`src/rtl/gpu_launch_ctrl.sv`:
```
// Board-level gpu launch controller: reset sequencing, debounced start button,
// start/done handshake, run statistics and LED map. Optional watchdog: GPU_LAUNCH_TIMEOUT_EN.
module gpu_launch_ctrl #(
    parameter int NUM_LEDS          = 8,
    parameter int DEBOUNCE_CYCLES   = 50000,
    parameter int RESET_HOLD_CYCLES = 16,
    parameter int CYCLE_W           = 32,
    parameter int RUN_CNT_W         = 8,
    parameter int TIMEOUT_CYCLES    = 1000000
) (
    input  logic                 clk,
    input  logic                 rst_n,
    input  logic                 btn_start,
    input  logic                 sw_continuous,
    input  logic                 execution_done,
    output logic                 gpu_reset,
    output logic                 execution_start,
    output logic                 busy,
    output logic [CYCLE_W-1:0]   last_cycles,
    output logic [RUN_CNT_W-1:0] run_count,
    output logic [NUM_LEDS-1:0]  leds
);
    localparam int DEB_W  = $clog2(DEBOUNCE_CYCLES + 1);
    localparam int HOLD_W = $clog2(RESET_HOLD_CYCLES + 1);
    localparam logic [DEB_W-1:0]     DEB_LAST  = DEB_W'(DEBOUNCE_CYCLES - 1);
    localparam logic [DEB_W-1:0]     DEB_ONE   = DEB_W'(1);
    localparam logic [HOLD_W-1:0]    HOLD_LAST = HOLD_W'(RESET_HOLD_CYCLES - 1);
    localparam logic [HOLD_W-1:0]    HOLD_ONE  = HOLD_W'(1);
    localparam logic [CYCLE_W-1:0]   CYC_ONE   = CYCLE_W'(1);
    localparam logic [CYCLE_W-1:0]   CYC_MAX   = {CYCLE_W{1'b1}};
    localparam logic [RUN_CNT_W-1:0] RUN_ONE   = RUN_CNT_W'(1);
    localparam logic [RUN_CNT_W-1:0] RUN_MAX   = {RUN_CNT_W{1'b1}};
`ifdef GPU_LAUNCH_TIMEOUT_EN
    localparam logic [CYCLE_W-1:0]   TIMEOUT_VAL = CYCLE_W'(TIMEOUT_CYCLES);
`endif

    typedef enum logic [2:0] {
        ST_HOLD    = 3'd0,
        ST_IDLE    = 3'd1,
        ST_RUNNING = 3'd2,
        ST_DONE    = 3'd3,
`ifdef GPU_LAUNCH_TIMEOUT_EN
        ST_ERROR   = 3'd5,
`endif
        ST_REARM   = 3'd4
    } state_t;

    // Refuse parameterisations the LED map and counters cannot represent.
    if (NUM_LEDS < 4 || RESET_HOLD_CYCLES < 1 || DEBOUNCE_CYCLES < 1 ||
        TIMEOUT_CYCLES < 1 || RUN_CNT_W < NUM_LEDS - 3) begin : g_param_check
        $error("gpu_launch_ctrl: illegal parameter combination");
    end

    logic                 sync1_q, sync1_d, sync2_q, sync2_d;
    logic                 deb_level_q, deb_level_d, press_q, press_d;
    logic [DEB_W-1:0]     deb_cnt_q, deb_cnt_d;
    state_t               state_q, state_d;
    logic [HOLD_W-1:0]    hold_cnt_q, hold_cnt_d;
    logic [CYCLE_W-1:0]   cyc_cnt_q, cyc_cnt_d, last_cycles_q, last_cycles_d;
    logic [RUN_CNT_W-1:0] run_count_q, run_count_d;
    logic                 gpu_reset_q, gpu_reset_d, start_q, start_d;
    logic                 busy_q, busy_d, err_q, err_d;
    logic [NUM_LEDS-1:0]  leds_q, leds_d;

    // Button path: two-flop synchroniser, then a level flips only after a full run of disagreeing samples.
    always_comb begin
        sync1_d     = btn_start;
        sync2_d     = sync1_q;
        deb_level_d = deb_level_q;
        deb_cnt_d   = {DEB_W{1'b0}};
        press_d     = 1'b0;
        if (sync2_q != deb_level_q) begin
            if (deb_cnt_q == DEB_LAST) begin
                deb_level_d = sync2_q;
                press_d     = sync2_q;
            end else begin
                deb_cnt_d = deb_cnt_q + DEB_ONE;
            end
        end else begin
            deb_cnt_d = {DEB_W{1'b0}};
        end
    end

    // Launch FSM plus run statistics; every output is registered from its next-state value.
    always_comb begin
        state_d       = state_q;
        hold_cnt_d    = hold_cnt_q;
        cyc_cnt_d     = cyc_cnt_q;
        last_cycles_d = last_cycles_q;
        run_count_d   = run_count_q;
        gpu_reset_d   = gpu_reset_q;
        start_d       = start_q;
        err_d         = err_q;
        case (state_q)
            ST_HOLD, ST_REARM: begin
                if (hold_cnt_q == HOLD_LAST) begin
                    hold_cnt_d  = {HOLD_W{1'b0}};
                    gpu_reset_d = 1'b0;
                    if (state_q == ST_REARM) begin
                        state_d   = ST_RUNNING;
                        start_d   = 1'b1;
                        cyc_cnt_d = CYC_ONE;
                    end else begin
                        state_d = ST_IDLE;
                    end
                end else begin
                    hold_cnt_d = hold_cnt_q + HOLD_ONE;
                end
            end
            ST_IDLE: begin
                if (press_q) begin
                    state_d   = ST_RUNNING;
                    start_d   = 1'b1;
                    cyc_cnt_d = CYC_ONE;
                end else begin
                    state_d = ST_IDLE;
                end
            end
            ST_RUNNING: begin
                if (execution_done) begin
                    state_d       = ST_DONE;
                    start_d       = 1'b0;
                    last_cycles_d = cyc_cnt_q;
                    run_count_d   = (run_count_q == RUN_MAX) ? run_count_q : run_count_q + RUN_ONE;
                end
`ifdef GPU_LAUNCH_TIMEOUT_EN
                else if (cyc_cnt_q == TIMEOUT_VAL) begin
                    state_d     = ST_ERROR;
                    start_d     = 1'b0;
                    gpu_reset_d = 1'b1;
                    err_d       = 1'b1;
                end
`endif
                else begin
                    cyc_cnt_d = (cyc_cnt_q == CYC_MAX) ? cyc_cnt_q : cyc_cnt_q + CYC_ONE;
                end
            end
            ST_DONE: begin
                if (sw_continuous || press_q) begin
                    state_d     = ST_REARM;
                    gpu_reset_d = 1'b1;
                    hold_cnt_d  = {HOLD_W{1'b0}};
                end else begin
                    state_d = ST_DONE;
                end
            end
`ifdef GPU_LAUNCH_TIMEOUT_EN
            ST_ERROR: begin
                if (press_q) begin
                    state_d    = ST_REARM;
                    err_d      = 1'b0;
                    hold_cnt_d = {HOLD_W{1'b0}};
                end else begin
                    state_d = ST_ERROR;
                end
            end
`endif
            default: begin
                state_d     = ST_HOLD;
                hold_cnt_d  = {HOLD_W{1'b0}};
                gpu_reset_d = 1'b1;
                start_d     = 1'b0;
                err_d       = 1'b0;
            end
        endcase
        busy_d = (state_d == ST_RUNNING);
        leds_d = {run_count_d[NUM_LEDS-4:0], err_d, busy_d, (state_d == ST_DONE)};
    end

    // All storage; reset forces the gpu into reset and restarts the hold sequence.
    always_ff @(posedge clk or negedge rst_n) begin
        if (!rst_n) begin
            sync1_q       <= 1'b0;
            sync2_q       <= 1'b0;
            deb_level_q   <= 1'b0;
            deb_cnt_q     <= {DEB_W{1'b0}};
            press_q       <= 1'b0;
            state_q       <= ST_HOLD;
            hold_cnt_q    <= {HOLD_W{1'b0}};
            cyc_cnt_q     <= {CYCLE_W{1'b0}};
            last_cycles_q <= {CYCLE_W{1'b0}};
            run_count_q   <= {RUN_CNT_W{1'b0}};
            gpu_reset_q   <= 1'b1;
            start_q       <= 1'b0;
            busy_q        <= 1'b0;
            err_q         <= 1'b0;
            leds_q        <= {NUM_LEDS{1'b0}};
        end else begin
            sync1_q       <= sync1_d;
            sync2_q       <= sync2_d;
            deb_level_q   <= deb_level_d;
            deb_cnt_q     <= deb_cnt_d;
            press_q       <= press_d;
            state_q       <= state_d;
            hold_cnt_q    <= hold_cnt_d;
            cyc_cnt_q     <= cyc_cnt_d;
            last_cycles_q <= last_cycles_d;
            run_count_q   <= run_count_d;
            gpu_reset_q   <= gpu_reset_d;
            start_q       <= start_d;
            busy_q        <= busy_d;
            err_q         <= err_d;
            leds_q        <= leds_d;
        end
    end

    assign gpu_reset       = gpu_reset_q;
    assign execution_start = start_q;
    assign busy            = busy_q;
    assign last_cycles     = last_cycles_q;
    assign run_count       = run_count_q;
    assign leds            = leds_q;
endmodule
```
`config.mk`:
```
export PLATFORM = asap7
export DESIGN_NAME = gpu_launch_ctrl
export DESIGN_NICKNAME = d
export VERILOG_FILES = /design/src/rtl/gpu_launch_ctrl.sv
export SDC_FILE = /design/constraint.sdc
export NUM_CORES = 1
export LEC_CHECK = 0
export BUFFER_PORTS_ARGS = -buffer_cell BUFx4_ASAP7_75t_R
export CORE_UTILIZATION = 60
export CORNER = TC
export CTS_CLUSTER_DIAMETER = 50
export DETAILED_ROUTE_END_ITERATION = 6
export PLACE_DENSITY = 0.88
export SLEW_MARGIN = 20
export SYNTH_ARGS = -nofsm -noshare
export SYNTH_HDL_FRONTEND = slang
export SYNTH_SLANG_ARGS = --single-unit
```
`constraint.sdc`:
```
# times in ps, capacitances in fF
create_clock -name clk -period 550 [get_ports clk]
set_input_delay 82.5 -clock clk [delete_from_list [all_inputs] [get_ports clk]]
set_output_delay 82.5 -clock clk [all_outputs]
set_load 2 [all_outputs]
```
==> reports/metrics.cfg, run 1 <==
[clock_network]
hold_buffers=0
worstSkewPairLatency_ps=66
cts-root-buf=BUFx4
cts_buffer_depth=2
postCtsSetupBuffers=0
cts-resized-gates=0
clk_transition_reported_paths_ps=28
cts_buffers=9
cts_tree=done
htreeDepth=3
cts_sinks=105

[die]
core_area_um2=131
dieArea_um2=185
start_util_pct=61.8
row_count=42
ioPinCount=56
chipHeight_um=13.6
die_w_um=13.6

[power_and_ir_drop]
leakage_nw=79.9
combinationalPowerShare_pct=4.5
power_frac_seq_pct=48.8
p_clk_share_pct=46.7
ir_worst_vdd_mv=1.40
p_switching_mw=0.0812
p_sw_share_pct=27.1
internal_power_mw=0.218
powerDensity_nw_per_um2=3230

[yosys]
synthCells=552
synth_area_um2=81.0
synth_area_per_cell_um2=0.147
synth-simple-area-share_pct=22.5
synth-seq-cells=105
synth_compound_area_share_pct=18.2
synth.distinct_cells=36
yosysTopAreaCell=DFFASRHQNx1
synth_top_area_share_pct=49.1
synth_xor_area_share_pct=1.78
yosysSeqAreaShare_pct=49.1
synth_comb_area_leader=simple AND/OR/NAND/NOR gates
synth_fa_ha_area_share_pct=0
ys_warn_count=1
synth_area_leaders=DFFASRHQNx1 49%, NAND2x1 6.7%, OA21x2 5.7%

[drt]
dr.first_iter.drc_count=129
wl_m2_um=448
avgRoutedWirePerCell_um=1.76
via_per_inst=6.95
vias=5408
firstDrtPassIters=4
drcViolationCount=0
dr_wl_m4_um=122
dr_wl_m3_um=751
wirelength_um=1370
topRoutingLayerUsed=M5
drtAntennaViolNets=0

[timing]
skew_ps=4.49
fin_tns_setup_ps=0
fmax_mhz=2270
slew-limit-headroom_pct=29.4
finalHoldViolations=0
whs_ps=21.1
finalCritPeriodShare_pct=80.2
min_period_ps=441
rsz0062_at_grt=false
drv_slew=0
setup_viol=0
worst_pin_slew_ps=226

[global_route]
grt_usage_pct=9.61
grt_pass1_vias=5197
grt_pass1_wl_um=2330
grt_overflow_total=0
grt_max_degree=78

[run_status]
status=finished, final reports clean

[setup_path]
r2r.worst_path.cells=5
end_kind=flop
cp_max_fo=25
startpoint=cyc_cnt_q[1]$_DFFE_PN0P_
cp-start-kind=flop
timing.rr.start=cyc_cnt_q[1]$_DFFE_PN0P_
crit_path_end=cyc_cnt_q[0]$_DFFE_PN0P_
crit_path_max_incr_delay_ps=84
crit_arrival_ps=493
worstPathCellList=OR3x1 -> OR4x1 -> OR5x2 -> NAND3x2 -> OA21x2
r2r_slack_ps=109
cp_slowest_cell=DFFASRHQNx1
worstSetupPathType=flop to flop
r2r_end=cyc_cnt_q[0]$_DFFE_PN0P_
required_ps=602

[placed_design]
gp_congestion=0.541
portBuffers=55
dpl.hpwl_um=944

[final_layout]
fin_nets=694
final_cell_mix=105 x DFFASRHQNx1, 105 x TIEHIx1, 75 x INVx1, 64 x BUFx4, 62 x NAND2x1
drive_gt1_share_pct=26.7
multi_input_comb_area_um2=34.4
synthToLayoutAreaGrowth_pct=14.5
diodes=0
fillers=627
regArea_um2=39.8

[min_path]
hp-class=primary input to flop
min_from=btn_start

[run]
max_cap_violations=0

[cell usage after synthesis (all sizes together)]
cell	count
INV	75
NOR2	21
DFFASRHQN	105
NAND3	1
OR4	12
AOI22	1
OAI21	12
AOI21	3
OR2	9
OA21	45
AOI211	1
AND4	5
AOI221	1
AO32	1
OA211	25
OR5	8
AO21	14
NAND2	62
BUF	38
AO22	1
NOR3	4
OAI22	24
XNOR2	5
AND2	17
AND3	22
OR3	34
XOR2	4
AND5	1
TIEHI	1
[critical path, delay by kind of cell, from the launching register on]
| kind | cells | cell delay (ps) |
|---|---|---|
| flops | 1 | 84 |
| compound gates | 1 | 45 |
| simple gates | 4 | 294 |
[layout make-up]
class | count | area share (%)
flip-flops and latches | 105 | 42.9
tie cells | 105 | 4.95
inverters | 75 | 3.54
multi-input cells | 333 | 37.1
clock buffers | 16 | 2.26
repair buffers | 60 | 6.53
well taps | 84 | 2.64
[metrics by stage]
stage	setup slack, ps	area [um2]	total power [mW]	util, %	cells
floorplan	185	85.5	0.159	-	656
global placement	116	90.6	0.164	69.1	762
detailed placement	112	90.6	0.164	69.1	762
CTS	112	92.7	0.301	70.7	778
global route	100	92.7	0.309	70.7	778
finish	109	92.7	0.300	70.7	778
[power by group through the flow]
stage	Clock [mW]	Sequential [mW]	Combinational [mW]
after global placement	0	0.151	0.0130
after floorplan	0	0.151	0.00770
after detailed placement	0	0.151	0.0131
after CTS	0.142	0.146	0.0131
after global routing	0.148	0.146	0.0146
final	0.140	0.146	0.0134
[routing by layer]
metal	track usage, %	vias up
M6	0	0
M5	3.29	0
M2	20.0	3013
M3	21.4	325
M7	0	-
M1	-	2019
M4	2.19	51
[cells by family (layout without fill, tap and decap cells)]
logic type	count (synthesis)	in the layout
AND/OR/NAND/NOR	196	196
AO/OA/AOI/OAI	128	128
buffers and inverters	113	151
flip-flops	105	105
XOR/XNOR	9	9
other	1	105
[flip-flops by register name, indices dropped and copies added, names as in the netlist, 3 cells and up]
register,flops
last_cycles,32
deb_cnt_q,16
cyc_cnt_q,32
run_count,4
hold_cnt_q,5
leds,7
state_q,3
[how the worst min path moves through the flow]
stage / slack [ps] / depth (start not counted) / endpoint
floorplan: 47 / 1 / sync2_q$_DFF_PN0_
global placement: 47 / 1 / sync2_q$_DFF_PN0_
detailed placement: 49 / 1 / sync2_q$_DFF_PN0_
CTS: 19 / 1 / sync1_q$_DFF_PN0_
global route: 16 / 1 / sync1_q$_DFF_PN0_
finish: 21 / 1 / sync1_q$_DFF_PN0_
Note: power is estimated with default switching activity, not from simulation.
==> run 2, diff against run 1 <==
Settings changed: CORE_UTILIZATION 60 to 54, PLACE_DENSITY 0.88 to 0.84.
Clock period 550 ps to 375 ps, I/O delays scaled along.
==> run 2 against run 1 <==
Net effect: sequential cell count is the same; cell count increased by 6.0%; worst setup slack worse by 95 ps; clock-buffer cell count shrank 6; largest cell class unchanged; first-iteration DRC count shrank 7.0%.
==> reports/metrics.cfg, run 2 (synthesized netlist as in run 1, its figures left out) <==
[final_layout]
synthToLayoutAreaGrowth_pct=18.8  ; was 14.5%
fillers=741  ; was 627
drive_gt1_share_pct=30.7  ; was 26.7%
fin_area_um2=96.3  ; was 92.7 um2
instances_no_fill=825  ; was 778
fin_nets=735  ; was 694
final_util_pct=64.9  ; was 70.7%
diodes=0  ; unchanged
final_cell_mix=105 x DFFASRHQNx1, 105 x TIEHIx1, 75 x INVx1, 64 x BUFx4, 62 x NAND2x1  ; unchanged

[placed_design]
placedCellCount=808  ; was 762
portBuffers=55  ; unchanged
dpl.hpwl_um=1040  ; was 944 um
dpl_cell_area_um2=94.6  ; was 90.6 um2
gp_congestion=0.558  ; was 0.541

[clock_network]
cts_buffers=9  ; unchanged
cts_sinks=105  ; unchanged
cts_tree=done  ; unchanged
hold_buffers=1  ; was 0
worstSkewPairLatency_ps=67  ; was 66 ps
postCtsSetupBuffers=0  ; unchanged
cts-root-buf=BUFx4  ; unchanged
clk_transition_reported_paths_ps=31  ; was 28 ps
cts_buffer_depth=2  ; unchanged
htreeDepth=3  ; unchanged
cts-resized-gates=0  ; unchanged

[timing]
slew-limit-headroom_pct=50.9  ; was 29.4%
fmax_mhz=2770  ; was 2270 MHz
drv_slew=0  ; unchanged
fin_tns_setup_ps=0  ; unchanged
worst_pin_slew_ps=157  ; was 226 ps
finalHoldViolations=0  ; unchanged
rsz0062_at_grt=false  ; unchanged
setup_viol=0  ; unchanged
min_period_ps=361  ; was 441 ps
finalCritPeriodShare_pct=96.2  ; was 80.2%
skew_ps=5.22  ; was 4.49 ps

[drt]
dr_wl_m4_um=122  ; unchanged
firstDrtPassIters=4  ; unchanged
wl_m2_um=483  ; was 448 um
via_per_inst=6.73  ; was 6.95
drcViolationCount=0  ; unchanged
drtAntennaViolNets=0  ; unchanged
vias=5554  ; was 5408
dr_wl_m3_um=787  ; was 751 um
avgRoutedWirePerCell_um=1.75  ; was 1.76 um
dr.first_iter.drc_count=120  ; was 129
wirelength_um=1450  ; was 1370 um

[global_route]
grt_usage_pct=9.12  ; was 9.61%
grt_max_degree=66  ; was 78
grt_overflow_total=0  ; unchanged
grt_pass1_wl_um=2410  ; was 2330 um
grt_pass1_vias=5328  ; was 5197

[die]
core_area_um2=148  ; was 131 um2
ioPinCount=56  ; unchanged
start_util_pct=54.6  ; was 61.8%
dieArea_um2=203  ; was 185 um2
chipHeight_um=14.2  ; was 13.6 um
die_w_um=14.2  ; was 13.6 um
row_count=45  ; was 42

[power_and_ir_drop]
leakage_nw=88.0  ; was 79.9 nW
powerDensity_nw_per_um2=4260  ; was 3230 nW/um2
finalPower_mw=0.410  ; was 0.300 mW
ir_worst_vdd_mv=2.23  ; was 1.40 mV

[setup_path]
cp_max_fo=31  ; was 25
worstSetupPathType=flop to flop  ; unchanged
startpoint=hold_cnt_q[1]$_DFFE_PN0P_  ; was cyc_cnt_q[1]$_DFFE_PN0P_
crit_arrival_ps=422  ; was 493 ps
cp-start-kind=flop  ; unchanged
r2r_slack_ps=14  ; was 109 ps
end_kind=flop  ; unchanged
r2r_end=cyc_cnt_q[10]$_DFFE_PN0P_  ; was cyc_cnt_q[0]$_DFFE_PN0P_
required_ps=436  ; was 602 ps
crit_path_end=cyc_cnt_q[10]$_DFFE_PN0P_  ; was cyc_cnt_q[0]$_DFFE_PN0P_
r2r.worst_path.cells=8  ; was 5
timing.rr.start=hold_cnt_q[1]$_DFFE_PN0P_  ; was cyc_cnt_q[1]$_DFFE_PN0P_

[run_status]
status=finished, final reports clean  ; unchanged

[min_path]
hp-class=primary input to async pin  ; was primary input to flop

[run]
max_cap_violations=0  ; unchanged

==> run 2: changes by cell type in the layout (fill, tap and decap cells not counted) <==
cell and change:
BUFx3 +36, BUFx6f +3, BUFx8 -4, INVx3 +3, INVx4 +2, INVx5 +1
==> run 2: layer usage <==
layer / GRT usage, % / vias to the layer above / part of all wire, %
M7: 0 / - / 0
M6: 0 / 0 / 0
M5: 3.00 / 2 / 3.7
M4: 1.92 / 53 / 8.4
M3: 20.4 / 314 / 54
M2: 19.0 / 3084 / 33
M1: - / 2101 / -
==> run 2: final cells by class <==
| class | count | area, um2 | area share [%] |
|---|---|---|---|
| flip-flops and latches | 105 | 39.8 | 41.4 |
| multi-input cells | 333 | 34.4 | 35.8 |
| repair buffers | 101 | 9.91 | 10.3 |
| tie cells | 105 | 4.59 | 4.77 |
| inverters | 75 | 3.28 | 3.41 |
| well taps | 90 | 2.62 | 2.73 |
| clock buffers | 10 | 1.12 | 1.17 |
| clock inverters | 6 | 0.496 | 0.515 |
==> run 2: report_power, final <==
part | internal, mW | total [mW] | switching [mW]
logic | 0.00417 | 0.0211 | 0.0168
registers | 0.213 | 0.214 | 0.000989
clock network | 0.0623 | 0.175 | 0.113
==> run 2: how the worst min path moves through the flow <==
stage | endpoint | start | depth (start not counted) | slack [ps]
after floorplan | gpu_reset$_DFFE_PN1P_ | rst_n | 0 | 30
after global placement | sync2_q$_DFF_PN0_ | sync1_q$_DFF_PN0_ | 1 | 47
after detailed placement | sync2_q$_DFF_PN0_ | sync1_q$_DFF_PN0_ | 1 | 48
after CTS | sync1_q$_DFF_PN0_ | btn_start | 2 | 7
after global routing | sync1_q$_DFF_PN0_ | btn_start | 2 | 5
final | cyc_cnt_q[13]$_DFFE_PN0P_ | rst_n | 1 | 6
==> run 2: metrics by stage <==
step | worst slack (ps) | hold WS, ps
2_1_floorplan | 9.75 | 29.6
4_1_cts | 13.3 | 7.35
3_5_place_dp | 20.2 | 47.9
6_report | 14.4 | 6.31
3_3_place_gp | 25.3 | 47.0
5_1_grt | 0.163 | 4.65
==> run 2: worst max-delay path, stage by stage (launching register included) <==
cell	delay [ps]
DFFASRHQNx1	76
OR3x1	51
NOR3x1	25
AOI221x1	19
OR4x1	45
INVx1	24
BUFx3	51
AND3x1	45
OAI22x1	16
==> run 3, diff against run 2 <==
Settings changed: CORE_ASPECT_RATIO set to 0.7.
==> run 3 against run 2 <==
Net effect: clock-buffer cell count is 6 higher; sequential cell count stayed put; power is 6.6% higher; cell count is 1.7% lower; design area hardly changed; via count is 0.25% higher; critical endpoint is now cyc_cnt_q[0]$_DFFE_PN0P_; largest cell class unchanged; routed wire length is 0.62% lower; hold slack worse by 3.5 ps; critical path type unchanged; fmax is 1.0% lower.
==> reports/metrics.cfg, run 3 (synthesized netlist as in run 1, its figures left out) <==
[run_status]
status=finished, final reports clean  ; unchanged

[setup_path]
required_ps=425  ; was 436 ps
path_delay_family=simple AND/OR/NAND/NOR gates  ; unchanged
cp_max_fo=31  ; unchanged
timing.rr.start=hold_cnt_q[1]$_DFFE_PN0P_  ; unchanged
cp_num_buf_inv=2  ; unchanged
path_depth=8  ; unchanged
worstSetupPathType=flop to flop  ; unchanged
crit_path_max_incr_delay_ps=76  ; about the same
startpoint=hold_cnt_q[1]$_DFFE_PN0P_  ; unchanged
crit_arrival_ps=415  ; was 422 ps
crit_path_end=cyc_cnt_q[0]$_DFFE_PN0P_  ; was cyc_cnt_q[10]$_DFFE_PN0P_
r2r.worst_path.cells=8  ; unchanged
r2r_end=cyc_cnt_q[0]$_DFFE_PN0P_  ; was cyc_cnt_q[10]$_DFFE_PN0P_
cp-start-kind=flop  ; unchanged
end_kind=flop  ; unchanged
r2r_slack_ps=11  ; was 14 ps
cp_slowest_cell=DFFASRHQNx1  ; unchanged
worstPathCellList=OR3x1 -> NOR3x1 -> AOI221x1 -> OR4x1 -> INVx1 -> BUFx3 -> AO21x1 -> OA21x2  ; was OR3x1 -> NOR3x1 -> AOI221x1 -> OR4x1 -> INVx1 -> BUFx3 -> AND3x1 -> OAI22x1

[die]
core_area_um2=146  ; was 148 um2
start_util_pct=55.6  ; was 54.6%
row_count=37  ; was 45
chipHeight_um=12.2  ; was 14.2 um
die_w_um=16.6  ; was 14.2 um
ioPinCount=56  ; unchanged
dieArea_um2=204  ; was 203 um2

[final_layout]
multi_input_comb_area_um2=34.4  ; unchanged
final_cell_mix=105 x DFFASRHQNx1, 105 x TIEHIx1, 75 x INVx1, 64 x BUFx4, 62 x NAND2x1  ; unchanged
regArea_um2=39.8  ; unchanged
synthToLayoutAreaGrowth_pct=18.9  ; was 18.8%
final_util_pct=66.1  ; was 64.9%
fillers=707  ; was 741
diodes=0  ; unchanged
fin_nets=737  ; was 735
drive_gt1_share_pct=30.9  ; was 30.7%

[timing]
slew-limit-headroom_pct=51.5  ; was 50.9%
whs_ps=2.80  ; was 6.31 ps
worst_pin_slew_ps=155  ; was 157 ps
fmax_mhz=2740  ; was 2770 MHz
fin_tns_setup_ps=0  ; unchanged
rsz0062_at_grt=false  ; unchanged
min_period_ps=364  ; was 361 ps
skew_ps=4.44  ; was 5.22 ps
setup_viol=0  ; unchanged
finalHoldViolations=0  ; unchanged
drv_slew=0  ; unchanged
finalCritPeriodShare_pct=97.2  ; was 96.2%

[drt]
avgRoutedWirePerCell_um=1.77  ; was 1.75 um
dr.first_iter.drc_count=123  ; was 120
wirelength_um=1440  ; was 1450 um
drcViolationCount=0  ; unchanged
drtAntennaViolNets=0  ; unchanged
firstDrtPassIters=4  ; unchanged
vias=5568  ; was 5554
via_per_inst=6.87  ; was 6.73

[placed_design]
dpl.hpwl_um=1050  ; was 1040 um
portBuffers=55  ; unchanged
gp_congestion=0.553  ; was 0.558

[power_and_ir_drop]
powerDensity_nw_per_um2=4530  ; was 4260 nW/um2
leakage_nw=88.9  ; was 88.0 nW
finalPower_mw=0.437  ; was 0.410 mW
ir_worst_vdd_mv=2.07  ; was 2.23 mV

[run]
max_cap_violations=0  ; unchanged

[clock_network]
cts_buffer_depth=2  ; unchanged
clk_transition_reported_paths_ps=27  ; was 31 ps
worstSkewPairLatency_ps=67  ; about the same
cts-root-buf=BUFx4  ; unchanged
cts_tree=done  ; unchanged
htreeDepth=3  ; unchanged
cts-resized-gates=0  ; unchanged
cts_sinks=105  ; unchanged
cts_buffers=9  ; unchanged

[global_route]
grt_overflow_total=0  ; unchanged
grt_pass1_wl_um=2410  ; about the same
grt_pass1_vias=5066  ; was 5328
grt_max_degree=66  ; unchanged
grt_usage_pct=8.87  ; was 9.12%

[min_path]
hp-class=primary input to async pin  ; unchanged

==> run 3: cell count changes in the layout (fill, tap and decap cells not counted), sizes merged <==
cell,delta
BUF,+8
INV,-6
==> run 3: worst register-to-register path, delay by kind of cell, from the launching register on <==
family	cells	stage delay [ps]
AND/OR/NAND/NOR	3	123
flip-flops	1	76
buffers and inverters	2	76
AO/OA/AOI/OAI	3	74
==> run 3: area by class of cell <==
type	instances	share of cell area (%)
clock buffer	16	2.10
tie	105	4.77
timing repair buffer	103	10.4
inverter	75	3.41
sequential	105	41.3
tap	74	2.24
multi-input combinational	333	35.7
==> run 3: through the flow <==
step                worst slack (ps)  cell area [um2]  std cells
global route                   0.917             96.3        811
global placement                24.9             94.2        794
finish                          10.6             96.3        811
CTS                             16.4             96.3        811
detailed placement              18.2             94.2        794
floorplan                       9.75             85.5        656
==> run 3: layer usage <==
metal  GRT usage, %  wire, um  share of wire [%]  vias to the layer above
M1                -         -                  -                     2105
M2             21.5       547                 38                     3080
M3             17.6       717                 50                      352
M4             3.13       151                 11                       31
M5             1.36        21                1.5                        0
M6                0         0                  0                        0
M7                0         0                  0                        -
==> run 3: worst min-delay path by stage <==
stage	endpoint	slack (ps)	cells after the start
6_report	last_cycles[21]$_DFFE_PN0P_	3	1
5_1_grt	last_cycles[20]$_DFFE_PN0P_	0.5	1
4_1_cts	last_cycles[20]$_DFFE_PN0P_	2	1
3_5_place_dp	sync2_q$_DFF_PN0_	48	1
3_3_place_gp	sync2_q$_DFF_PN0_	47	1
2_1_floorplan	gpu_reset$_DFFE_PN1P_	30	0
==> run 3: repair_timing <==
action,4_1_cts,5_1_grt
hold buffers,1,0
setup buffers,0,0
hold endpoints to repair,1,0
==> run 3: power by group <==
| part | switching (mW) | internal, mW | leakage [nW] |
|---|---|---|---|
| Clock | 0.102 | 0.0997 | 2.61 |
| Sequential | 0.000973 | 0.213 | 17.1 |
| Combinational | 0.0168 | 0.00415 | 69.2 |
